**config.mk**
```make
export PLATFORM = asap7
export DESIGN_NAME = cache_port_arbiter_flat
export DESIGN_NICKNAME = d
export VERILOG_FILES = /design/src/rtl/cache_arb_pkg.sv /design/src/rtl/cache_port_arbiter_if.sv /design/src/rtl/rr_arb2.sv /design/src/rtl/cache_port_arbiter.sv /design/src/flat_wrapper.sv
export SDC_FILE = /design/constraint.sdc
export NUM_CORES = 1
export LEC_CHECK = 0
export BUFFER_PORTS_ARGS = -buffer_cell BUFx2_ASAP7_75t_R
export CORE_UTILIZATION = 52
export CORNER = TC
export CTS_BUF_LIST = BUFx8_ASAP7_75t_R
export DETAILED_ROUTE_END_ITERATION = 10
export HOLD_SLACK_MARGIN = 15.0
export PLACE_DENSITY = 0.82
export SKIP_LAST_GASP = 1
export SLEW_MARGIN = 10
export SYNTH_ARGS = -nofsm -noshare
export SYNTH_HDL_FRONTEND = slang
export SYNTH_SLANG_ARGS = --single-unit
```
**constraint.sdc**
```tcl
# times in ps, capacitances in fF
create_clock -name clk -period 340 [get_ports clk]
set_clock_uncertainty 10 [all_clocks]
set_input_delay 34 -clock clk [delete_from_list [all_inputs] [get_ports clk]]
set_output_delay 34 -clock clk [all_outputs]
set_load 2 [all_outputs]
```
**src/rtl/cache_arb_pkg.sv**
```systemverilog
// Shared types and constants for the two-port cache arbiter.
package cache_arb_pkg;

   typedef enum logic [1:0] {
      IDLE  = 2'd0,
      ISSUE = 2'd1,
      WAIT  = 2'd2,
      RESP  = 2'd3
   } arb_state_e;

   localparam logic MODE_READ  = 1'b0;
   localparam logic MODE_WRITE = 1'b1;

   // Index (0 or 1) of the owner encoded in a one-hot grant vector.
   function automatic logic owner_of(input logic [1:0] onehot);
      return onehot[1];
   endfunction

endpackage

```
**src/rtl/cache_port_arbiter_if.sv**
```systemverilog
// Arbiter-to-controller bus: request fields out, Wait/hit flags/data back.
interface cache_port_arbiter_if #(
   parameter int AW = 32,
   parameter int DW = 8
);
   logic          c_mode;
   logic [AW-1:0] c_address;
   logic [DW-1:0] c_data_in;
   logic          c_wait;
   logic          c_hit1;
   logic          c_hit2;
   logic [DW-1:0] c_data_out;

   modport master (
      output c_mode, c_address, c_data_in,
      input  c_wait, c_hit1, c_hit2, c_data_out
   );

   modport slave (
      input  c_mode, c_address, c_data_in,
      output c_wait, c_hit1, c_hit2, c_data_out
   );
endinterface

```
**src/rtl/rr_arb2.sv**
```systemverilog
// Combinational two-way round-robin pick; on a tie the port that did not own last wins.
module rr_arb2 (
   input  logic       req0,
   input  logic       req1,
   input  logic       last_owner,
   output logic [1:0] grant_next
);

   // Priority flips on contention, otherwise the lone requester wins.
   always_comb begin
      grant_next = 2'b00;
      if (req0 && req1) begin
         grant_next = last_owner ? 2'b01 : 2'b10;
      end else if (req0) begin
         grant_next = 2'b01;
      end else if (req1) begin
         grant_next = 2'b10;
      end else begin
         grant_next = 2'b00;
      end
   end

endmodule

```
**src/rtl/cache_port_arbiter.sv**
```systemverilog
// Shares one cache_controller port between instruction fetch (port 0) and data (port 1),
// holding the request stable through Wait and aborting via a watchdog.
module cache_port_arbiter
   import cache_arb_pkg::*;
#(
   parameter int AW      = 32,
   parameter int DW      = 8,
   parameter int TIMEOUT = 255
) (
   input  logic          clk,
   input  logic          reset,
   input  logic          req0,
   input  logic          mode0,
   input  logic [AW-1:0] addr0,
   input  logic [DW-1:0] wdata0,
   input  logic          req1,
   input  logic          mode1,
   input  logic [AW-1:0] addr1,
   input  logic [DW-1:0] wdata1,
   output logic          done0,
   output logic          done1,
   output logic [DW-1:0] rdata,
   output logic          hit1_o,
   output logic          hit2_o,
   output logic          err,
   output logic [1:0]    grant,
   cache_port_arbiter_if.master ctrl
);

   localparam int             WD_W     = (TIMEOUT > 0) ? $clog2(TIMEOUT + 1) : 1;
   localparam logic           WD_EN    = (TIMEOUT > 0) ? 1'b1 : 1'b0;
   localparam logic [WD_W-1:0] WD_MAX   = {WD_W{1'b1}};
   localparam logic [WD_W-1:0] WD_LIMIT = WD_W'(TIMEOUT);

   arb_state_e      state_r, state_next_s;
   logic [1:0]      grant_next_s;
   logic [1:0]      grant_r;
   logic            last_owner_r;
   logic [WD_W-1:0] wd_r, wd_next_s;
   logic            timeout_s;
   logic            c_mode_r;
   logic [AW-1:0]   c_address_r;
   logic [DW-1:0]   c_data_in_r;
   logic            done0_r, done1_r;
   logic [DW-1:0]   rdata_r;
   logic            hit1_r, hit2_r, err_r;

   rr_arb2 u_rr_arb2 (
      .req0       (req0),
      .req1       (req1),
      .last_owner (last_owner_r),
      .grant_next (grant_next_s)
   );

   // Saturating watchdog increment and abort detection.
   always_comb begin
      wd_next_s = wd_r;
      timeout_s = 1'b0;
      if (wd_r == WD_MAX) begin
         wd_next_s = wd_r;
      end else begin
         wd_next_s = wd_r + WD_W'(1);
      end
      if (WD_EN && (wd_next_s == WD_LIMIT)) begin
         timeout_s = 1'b1;
      end else begin
         timeout_s = 1'b0;
      end
   end

   // State register.
   always_ff @(posedge clk or posedge reset) begin
      if (reset) begin
         state_r <= IDLE;
      end else begin
         state_r <= state_next_s;
      end
   end

   // Next-state decode.
   always_comb begin
      state_next_s = state_r;
      case (state_r)
         IDLE: begin
            if (req0 || req1) begin
               state_next_s = ISSUE;
            end else begin
               state_next_s = IDLE;
            end
         end
         ISSUE: state_next_s = WAIT;
         WAIT: begin
            if (!ctrl.c_wait || timeout_s) begin
               state_next_s = RESP;
            end else begin
               state_next_s = WAIT;
            end
         end
         RESP:    state_next_s = IDLE;
         default: state_next_s = IDLE;
      endcase
   end

   // Request latching, watchdog, response capture and done pulses.
   always_ff @(posedge clk or posedge reset) begin
      if (reset) begin
         grant_r      <= 2'b00;
         last_owner_r <= 1'b1;
         wd_r         <= '0;
         c_mode_r     <= MODE_READ;
         c_address_r  <= '0;
         c_data_in_r  <= '0;
         done0_r      <= 1'b0;
         done1_r      <= 1'b0;
         rdata_r      <= '0;
         hit1_r       <= 1'b0;
         hit2_r       <= 1'b0;
         err_r        <= 1'b0;
      end else begin
         case (state_r)
            IDLE: begin
               done0_r <= 1'b0;
               done1_r <= 1'b0;
               if (req0 || req1) begin
                  grant_r      <= grant_next_s;
                  last_owner_r <= owner_of(grant_next_s);
                  c_mode_r     <= grant_next_s[1] ? mode1  : mode0;
                  c_address_r  <= grant_next_s[1] ? addr1  : addr0;
                  c_data_in_r  <= grant_next_s[1] ? wdata1 : wdata0;
               end else begin
                  c_mode_r <= MODE_READ;
               end
            end
            ISSUE: begin
               wd_r <= '0;
            end
            WAIT: begin
               if (!ctrl.c_wait) begin
                  rdata_r <= ctrl.c_data_out;
                  hit1_r  <= ctrl.c_hit1;
                  hit2_r  <= ctrl.c_hit2;
                  err_r   <= 1'b0;
                  done0_r <= grant_r[0];
                  done1_r <= grant_r[1];
               end else begin
                  wd_r <= wd_next_s;
                  if (timeout_s) begin
                     rdata_r <= '0;
                     hit1_r  <= 1'b0;
                     hit2_r  <= 1'b0;
                     err_r   <= 1'b1;
                     done0_r <= grant_r[0];
                     done1_r <= grant_r[1];
                  end
               end
            end
            RESP: begin
               done0_r  <= 1'b0;
               done1_r  <= 1'b0;
               grant_r  <= 2'b00;
               c_mode_r <= MODE_READ;
            end
            default: begin
               done0_r  <= 1'b0;
               done1_r  <= 1'b0;
               grant_r  <= 2'b00;
               c_mode_r <= MODE_READ;
            end
         endcase
      end
   end

   assign done0          = done0_r;
   assign done1          = done1_r;
   assign rdata          = rdata_r;
   assign hit1_o         = hit1_r;
   assign hit2_o         = hit2_r;
   assign err            = err_r;
   assign grant          = grant_r;
   assign ctrl.c_mode    = c_mode_r;
   assign ctrl.c_address = c_address_r;
   assign ctrl.c_data_in = c_data_in_r;

endmodule

```
**src/flat_wrapper.sv**
```systemverilog
// flat-port wrapper written by rule: the top's interface ports become plain ports
module cache_port_arbiter_flat import cache_arb_pkg::*;
#(
   parameter int AW      = 32,
   parameter int DW      = 8,
   parameter int TIMEOUT = 255
)
  (clk, reset, req0, mode0, addr0, wdata0, req1, mode1, addr1, wdata1, done0, done1, rdata, hit1_o, hit2_o, err, grant, ctrl_c_mode, ctrl_c_address, ctrl_c_data_in, ctrl_c_wait, ctrl_c_hit1, ctrl_c_hit2, ctrl_c_data_out);
  cache_port_arbiter_if #(.AW(AW), .DW(DW)) ctrl_i ();
  input  logic clk;
  input  logic reset;
  input  logic req0;
  input  logic mode0;
  input  logic [AW-1:0] addr0;
  input  logic [DW-1:0] wdata0;
  input  logic req1;
  input  logic mode1;
  input  logic [AW-1:0] addr1;
  input  logic [DW-1:0] wdata1;
  output logic done0;
  output logic done1;
  output logic [DW-1:0] rdata;
  output logic hit1_o;
  output logic hit2_o;
  output logic err;
  output logic [1:0] grant;
  output wire logic [$bits(ctrl_i.c_mode)-1:0] ctrl_c_mode;
  output wire logic [$bits(ctrl_i.c_address)-1:0] ctrl_c_address;
  output wire logic [$bits(ctrl_i.c_data_in)-1:0] ctrl_c_data_in;
  input wire logic [$bits(ctrl_i.c_wait)-1:0] ctrl_c_wait;
  input wire logic [$bits(ctrl_i.c_hit1)-1:0] ctrl_c_hit1;
  input wire logic [$bits(ctrl_i.c_hit2)-1:0] ctrl_c_hit2;
  input wire logic [$bits(ctrl_i.c_data_out)-1:0] ctrl_c_data_out;
  assign ctrl_c_mode = ctrl_i.c_mode;
  assign ctrl_c_address = ctrl_i.c_address;
  assign ctrl_c_data_in = ctrl_i.c_data_in;
  assign ctrl_i.c_wait = ctrl_c_wait;
  assign ctrl_i.c_hit1 = ctrl_c_hit1;
  assign ctrl_i.c_hit2 = ctrl_c_hit2;
  assign ctrl_i.c_data_out = ctrl_c_data_out;
  cache_port_arbiter #(.AW(AW), .DW(DW), .TIMEOUT(TIMEOUT)) u_core (.clk(clk), .reset(reset), .req0(req0), .mode0(mode0), .addr0(addr0), .wdata0(wdata0), .req1(req1), .mode1(mode1), .addr1(addr1), .wdata1(wdata1), .done0(done0), .done1(done1), .rdata(rdata), .hit1_o(hit1_o), .hit2_o(hit2_o), .err(err), .grant(grant), .ctrl(ctrl_i));
endmodule
```
==> results.md, run 1 <==
- Status: complete, no violations
- DRT antenna net count: 0
- Worst-path clk slew: around 14 ps
- Critical path depth: 5
- Setup TNS: 0 ps
- Nets: between 700 and 800
- # diodes: 0
- Finish-stage setup viols: 0
- Syn-to-layout area delta: 35.1%
- GRT Resource Usage Total: 0.103
- Reported net switching power: 0.425 mW
- Wire per inst: between 1.5 and 2 um
- Max stage delay on crit path: roughly 78 ps
- Comb pwr share: 0.510
- Final core occ: 0.717
- Sink Count: 67
- Cells on Worst Hold Path: 3
- Hpwl dp: between 900 and 1000 um
- CTS Buffer Depth: 2
- Power Density: ~17000 nW/um^2
- Worst setup EP type: register
- Vias in the first global route: roughly 4400
- Final min period: 313 ps
- Die area: between 100 and 150 sq um
- Hold_ws: 17.2 ps
- Global-route wire length before repair: 1980 um
- Insertion delay to the later sink of the worst-skew pair: a little over 50 ps
- VDD IR max: between 6 and 7 mV
- # IOs: 153
- FF-to-FF path depth: 5
- Register share of total power: 0.346
- Synthesized area: roughly 53 sq um
- Synth Flop Type: DFFASRHQNx1
- Setup crit start kind: register
- Sequential-to-total area share from yosys stat: 0.477
- Initial Utilization: 0.530
- Max-cap check violation count: 0
- Core footprint: between 100 and 150 sq um
- Cells after Synth: roughly 400
- Sw frac: 0.350
- Crit Path Max Fanout: 11
- Worst Hold Class: input pin to register
- Fin crit share: 0.920
- FMAX: about 3.2 GHz
- Synth Area per Inst: 0.134 sq um
- Normalized max-slew margin: 0.548
- Chip height: 12.1 um
- Crit path DAT: roughly 340 ps
- Layout filler cell count: roughly 540
- Clk pwr share: 0.145
- Hold Violations, Final: 0
- Die Span X: between 10 and 15 um
- Tightest Pin Transition: 145 ps
- Largest net degree at the start of global routing: 43
- Power Internal: around 0.79 mW
- CTS buffer count: 9
- Asr flop ratio synth: 1.00
- H-Tree Depth: 3
- YS warnings: 1
- Post-CTS Resized: 0
- Worst-path cell chain: OR3x2, OR3x1, AND5x2, AOI21x1, AO32x2
- Routability cong.: approximately 0.55
- Yosys cell types: 29
- Final max-slew violation count: 0
- Crit-path slowest cell: DFFASRHQNx1
- GRT overflow: 0
- First-pass DRT Iterations: 3
- Drt via density: slightly above 6
- Routed via count: approximately 4400
- Critical path buffers and inverters: 0
- DRT iter0 DRCs: 80
- Drt total wl: 1190 um
- Synthesis-stage register bit count: 67
- Delay-heaviest family, CP: simple AND/OR/NAND/NOR gates
- CP required: 364 ps
- Row cnt: 37
- P_leak: about 51 nW
- Share of post-route cells with drive strength above 1: 0.537
- Crit Path Class: register to register
- Drt drc: 0
- Root buf cell: BUFx8
- RSZ-0062 raised after global routing: false
- PortBufs: between 150 and 200
- CTS tree: done
[routing by layer]
layer	global-route usage	wire, um	share of wire
M2	0.217	412	0.35
M3	0.206	574	0.48
M4	0.0324	130	0.11
M5	0.0503	75	0.063
M6	0	0	0
M7	0	0	0
[cell families after synthesis]
kind of cell | synth area share
simple gates | 0.257
compound gates | 0.178
other cells | 0.000822
buf+inv | 0.0874
flops | 0.477
[cell usage after synthesis (all sizes together) (2+ instances only)]
library cell / count / area [sq um]
AND2: 84 / 7.35
INV: 68 / 2.97
DFFASRHQN: 67 / 25.4
OA21: 45 / 4.59
OR3: 44 / 3.88
BUF: 22 / 1.68
AO21: 14 / 1.24
AO22: 10 / 1.43
AO32: 9 / 1.06
NOR2: 9 / 0.904
NAND2: 7 / 0.612
OAI21: 4 / 0.467
AND3: 2 / 0.175
OAI22: 2 / 0.292
[what timing repair did]
action,in CTS,in global routing
setup buffers,0,0
hold buffers,23,0
endpoints found under the setup margin,0,0
hold endpoints to repair,37,0
[final cells by class]
cell class / instances / area [sq um] / area share
Clock inverter: 3 / 0.131 / 0.00183
Inverter: 68 / 2.99 / 0.0416
Tie cell: 67 / 2.93 / 0.0408
Sequential cell: 67 / 25.4 / 0.353
Tap cell: 74 / 2.16 / 0.0300
Clock buffer: 10 / 1.75 / 0.0243
Timing Repair Buffer: 182 / 13.4 / 0.187
Multi-Input combinational cell: 238 / 23.1 / 0.321
[metrics by stage]
stage          total power, mW  worst slack [ps]  instance area (sq um)  instances
2_1_floorplan            0.876              39.5                   56.1        462
3_3_place_gp              1.03              33.7                   68.3        673
3_5_place_dp              1.04              28.8                   68.3        673
4_1_cts                   1.22              28.2                   71.9        709
5_1_grt                   1.26              20.8                   71.9        709
6_report                  1.21              27.2                   71.9        709
[cells in the final DEF, fill, tap and decap left out]
master and n:
OR3x2 2, AND5x2 1, OAI21x1 4, AO32x2 1
INVx2 1, NAND2x1 7, AO221x1 1, OA211x2 1
OAI22x1 2, AO22x2 8, BUFx8 10, OA21x2 45
BUFx3 6, OR4x1 1, OR2x2 1, DFFASRHQNx1 67
OR5x2 1, AND4x2 1, BUFx6f 1, AND2x2 84
TIEHIx1 67, AND3x1 2, AO32x1 8, NOR2x2 2
AO21x1 13, OR3x1 42, AO21x2 1, INVx1 70
BUFx2 175, AOI21x1 1, AO22x1 2, NOR2x1 7
[worst min-delay path, cell delays in order]
cell,delay (ps)
BUFx2,15
BUFx2,17
AO32x2,26
[flip-flops by register name (all words and copies together) (netlist names)]
signal	cells
u_core.ctrl.c_mode	1
u_core.last_owner_r	1
u_core.ctrl.c_address	32
u_core.wd_r	8
u_core.ctrl.c_data_in	8
u_core.err	1
u_core.hit2_o	1
u_core.done0	1
u_core.grant	2
u_core.rdata	8
u_core.state_r	2
u_core.hit1_o	1
u_core.done1	1
[power by group through the flow]
stage / Clock (mW) / Combinational [mW] / Sequential (mW)
after CTS: 0.177 / 0.620 / 0.420
after floorplan: 0 / 0.460 / 0.416
after global placement: 0 / 0.605 / 0.422
final: 0.175 / 0.618 / 0.419
after detailed placement: 0 / 0.612 / 0.424
after global routing: 0.185 / 0.648 / 0.425
[path summary, 6_finish.rpt]
path                                             from                                     to  slack (ps)
max                        u_core.wd_r[0]$_DFFE_PP0P_              u_core.hit2_o$_DFFE_PP0P_          27
min                                       ctrl_c_hit2              u_core.hit2_o$_DFFE_PP0P_          17
max reg2reg                u_core.wd_r[0]$_DFFE_PP0P_              u_core.hit2_o$_DFFE_PP0P_          27
min reg2reg                 u_core.hit1_o$_DFFE_PP0P_              u_core.hit1_o$_DFFE_PP0P_          59
max in group asynchronous                       reset  u_core.ctrl.c_address[22]$_DFFE_PP0P_         204
min in group asynchronous                       reset            u_core.grant[0]$_DFFE_PP0P_          26
No activity file was read; power rests on OpenSTA's default activity.
==> inputs of run 2 (changes only) <==
REMOVE_ABC_BUFFERS = 1   (was not set)
clock period = 295 ps   (was 340 ps; I/O delays follow)
==> run 2 against run 1 <==
Compared with the run above: sequential share of layout area decreased by 0.45 points; hold slack improved by 1.1 ps; total power increased by 16%; routed wire length decreased by 1.9%; final cell count increased by 1.4%; via count decreased by 3.0%; critical endpoint is now u_core.rdata[4]$_DFFE_PP0P_; largest cell class unchanged; largest power group unchanged.
==> results.md, run 2 (synthesis gave the netlist of run 1 again) <==
- Status: complete, no violations
- Max-cap check violation count: 0
- Initial Utilization: 0.530
- Commonest non-fill, non-tap cells in the layout: 176 x BUFx2, 84 x AND2x2, 70 x INVx1, 67 x DFFASRHQNx1, 67 x TIEHIx1
- Drt drc: 0
- Normalized max-slew margin: 0.650
- DRT iter0 DRCs: 24
- Commonest non-fill, non-tap cell in the layout: BUFx2
- Power Density: 19300 nW/um^2
- Post-CTS Resized: 0
- Hold wc startpoint: req0
- Root buf cell: BUFx8
- P_leak: around 53 nW
- Hold_ws: between 15 and 20 ps
- CTS tree: done
- Crit path DAT: between 300 and 400 ps
- Share of post-route cells with drive strength above 1: 0.544
- PortBufs: 152
- Drt via density: between 5 and 6
- CTS buffer count: 9
- Crit Path Max Fanout: 9
- Worst-path clk slew: 14 ps
- Final non-filler cell total: 719
- Finish-stage setup viols: 0
- Routability cong.: just under 0.6
- Largest register FFs: 32
- Design area: ~73 sq um
- # IOs: about 150
- Setup crit start kind: register
- Worst Hold Class: input pin to register
- CP required: between 300 and 400 ps
- GRT Resource Usage Total: 0.100
- Postcts setup bufs: 0
- Syn-to-layout area delta: 36.9%
- Placed insts: 680
- Row cnt: 37
- H-Tree Depth: 3
- Global-route wire length before repair: 1930 um
- Chip height: 12.1 um
- VDD IR max: about 9.2 mV
- FMAX: 3.48 GHz
- Hold Violations, Final: 0
- Largest net degree at the start of global routing: 45
- Routed via count: roughly 4300
- CTS Buffer Depth: 2
- Die area: approximately 150 sq um
- RSZ-0062 raised after global routing: false
- Hpwl dp: 920 um
- Drt total wl: 1170 um
- Crit. Startpoint: u_core.wd_r[2]$_DFFE_PP0P_
- Fin crit share: 0.975
- First-pass DRT Iterations: 3
- DRT antenna net count: 0
- Final min period: ~290 ps
- Sink Count: between 60 and 70
- Crit Path Class: register to register
- Insertion delay to the later sink of the worst-skew pair: between 50 and 60 ps
- Tightest Pin Transition: roughly 110 ps
- Wire per inst: approximately 1.6 um
- Core footprint: 100 sq um
- Die Span X: about 12 um
- Final max-slew violation count: 0
- Worst setup EP type: register
- Reg2reg start: u_core.wd_r[2]$_DFFE_PP0P_
- GRT overflow: 0
- # diodes: 0
- Placed cell areas: a little under 70 sq um
- Vias in the first global route: around 4300
- Nets: 738
==> run 2: where the power goes <==
| part | internal (mW) | switching, mW | total (mW) | leakage, nW |
|---|---|---|---|---|
| sequential | 0.435 | 0.0445 | 0.480 | 11.7 |
| combinational | 0.368 | 0.357 | 0.725 | 38.4 |
| clock | 0.108 | 0.0910 | 0.199 | 2.40 |
==> run 2: layout make-up <==
| type | count | area (sq um) |
|---|---|---|
| clock buffer | 9 | 1.57 |
| clock inverter | 6 | 0.321 |
| fill | 574 | 27.5 |
| inverter | 68 | 2.99 |
| multi-input combinational | 238 | 23.1 |
| sequential | 67 | 25.4 |
| tap | 74 | 2.16 |
| tie | 67 | 2.93 |
| timing repair buffer | 190 | 14.3 |
==> run 2: layer usage <==
layer / up-vias / routed length, um / global-route usage
M5: 0 / 62 / 0.0422
M7: - / 0 / 0
M2: 2205 / 398 / 0.202
M6: 0 / 0 / 0
M4: 80 / 162 / 0.0589
M3: 291 / 547 / 0.194
M1: 1698 / - / -
==> run 2: stage by stage <==
stage                     setup TNS [ps]   util  worst slack [ps]  power [mW]
after global routing                   0  0.726              2.73        1.46
after detailed placement               0  0.689              10.9        1.21
final                                  0  0.726              7.45        1.40
after CTS                              0  0.726              9.93        1.41
after global placement                 0  0.689              16.2        1.20
after floorplan                    -14.9      -             -13.8       0.983
==> run 2: worst paths after layout <==
| check | end | slack (ps) | depth (start not counted) |
|---|---|---|---|
| worst max-delay path | u_core.rdata[4]$_DFFE_PP0P_ | 7 | 6 |
| worst min-delay path | u_core.grant[0]$_DFFE_PP0P_ | 18 | 3 |
| worst max register to register | u_core.rdata[4]$_DFFE_PP0P_ | 7 | 6 |
| worst min register to register | u_core.hit1_o$_DFFE_PP0P_ | 58 | 2 |
| max in group asynchronous | u_core.ctrl.c_address[8]$_DFFE_PP0P_ | 166 | 5 |
| min in group asynchronous | u_core.rdata[1]$_DFFE_PP0P_ | 23 | 4 |
==> run 2: critical path: stages (launching register included) <==
cell	delay [ps]
DFFASRHQNx1	69
OR3x2	49
OR3x1	34
AND5x2	34
AOI21x1	18
BUFx3	31
AO22x2	24
==> run 2: timing repair <==
item                                    4_1_cts  5_1_grt
hold buffers                                 24        0
endpoints found under the hold margin        40        0
endpoints found under the setup margin        0        0
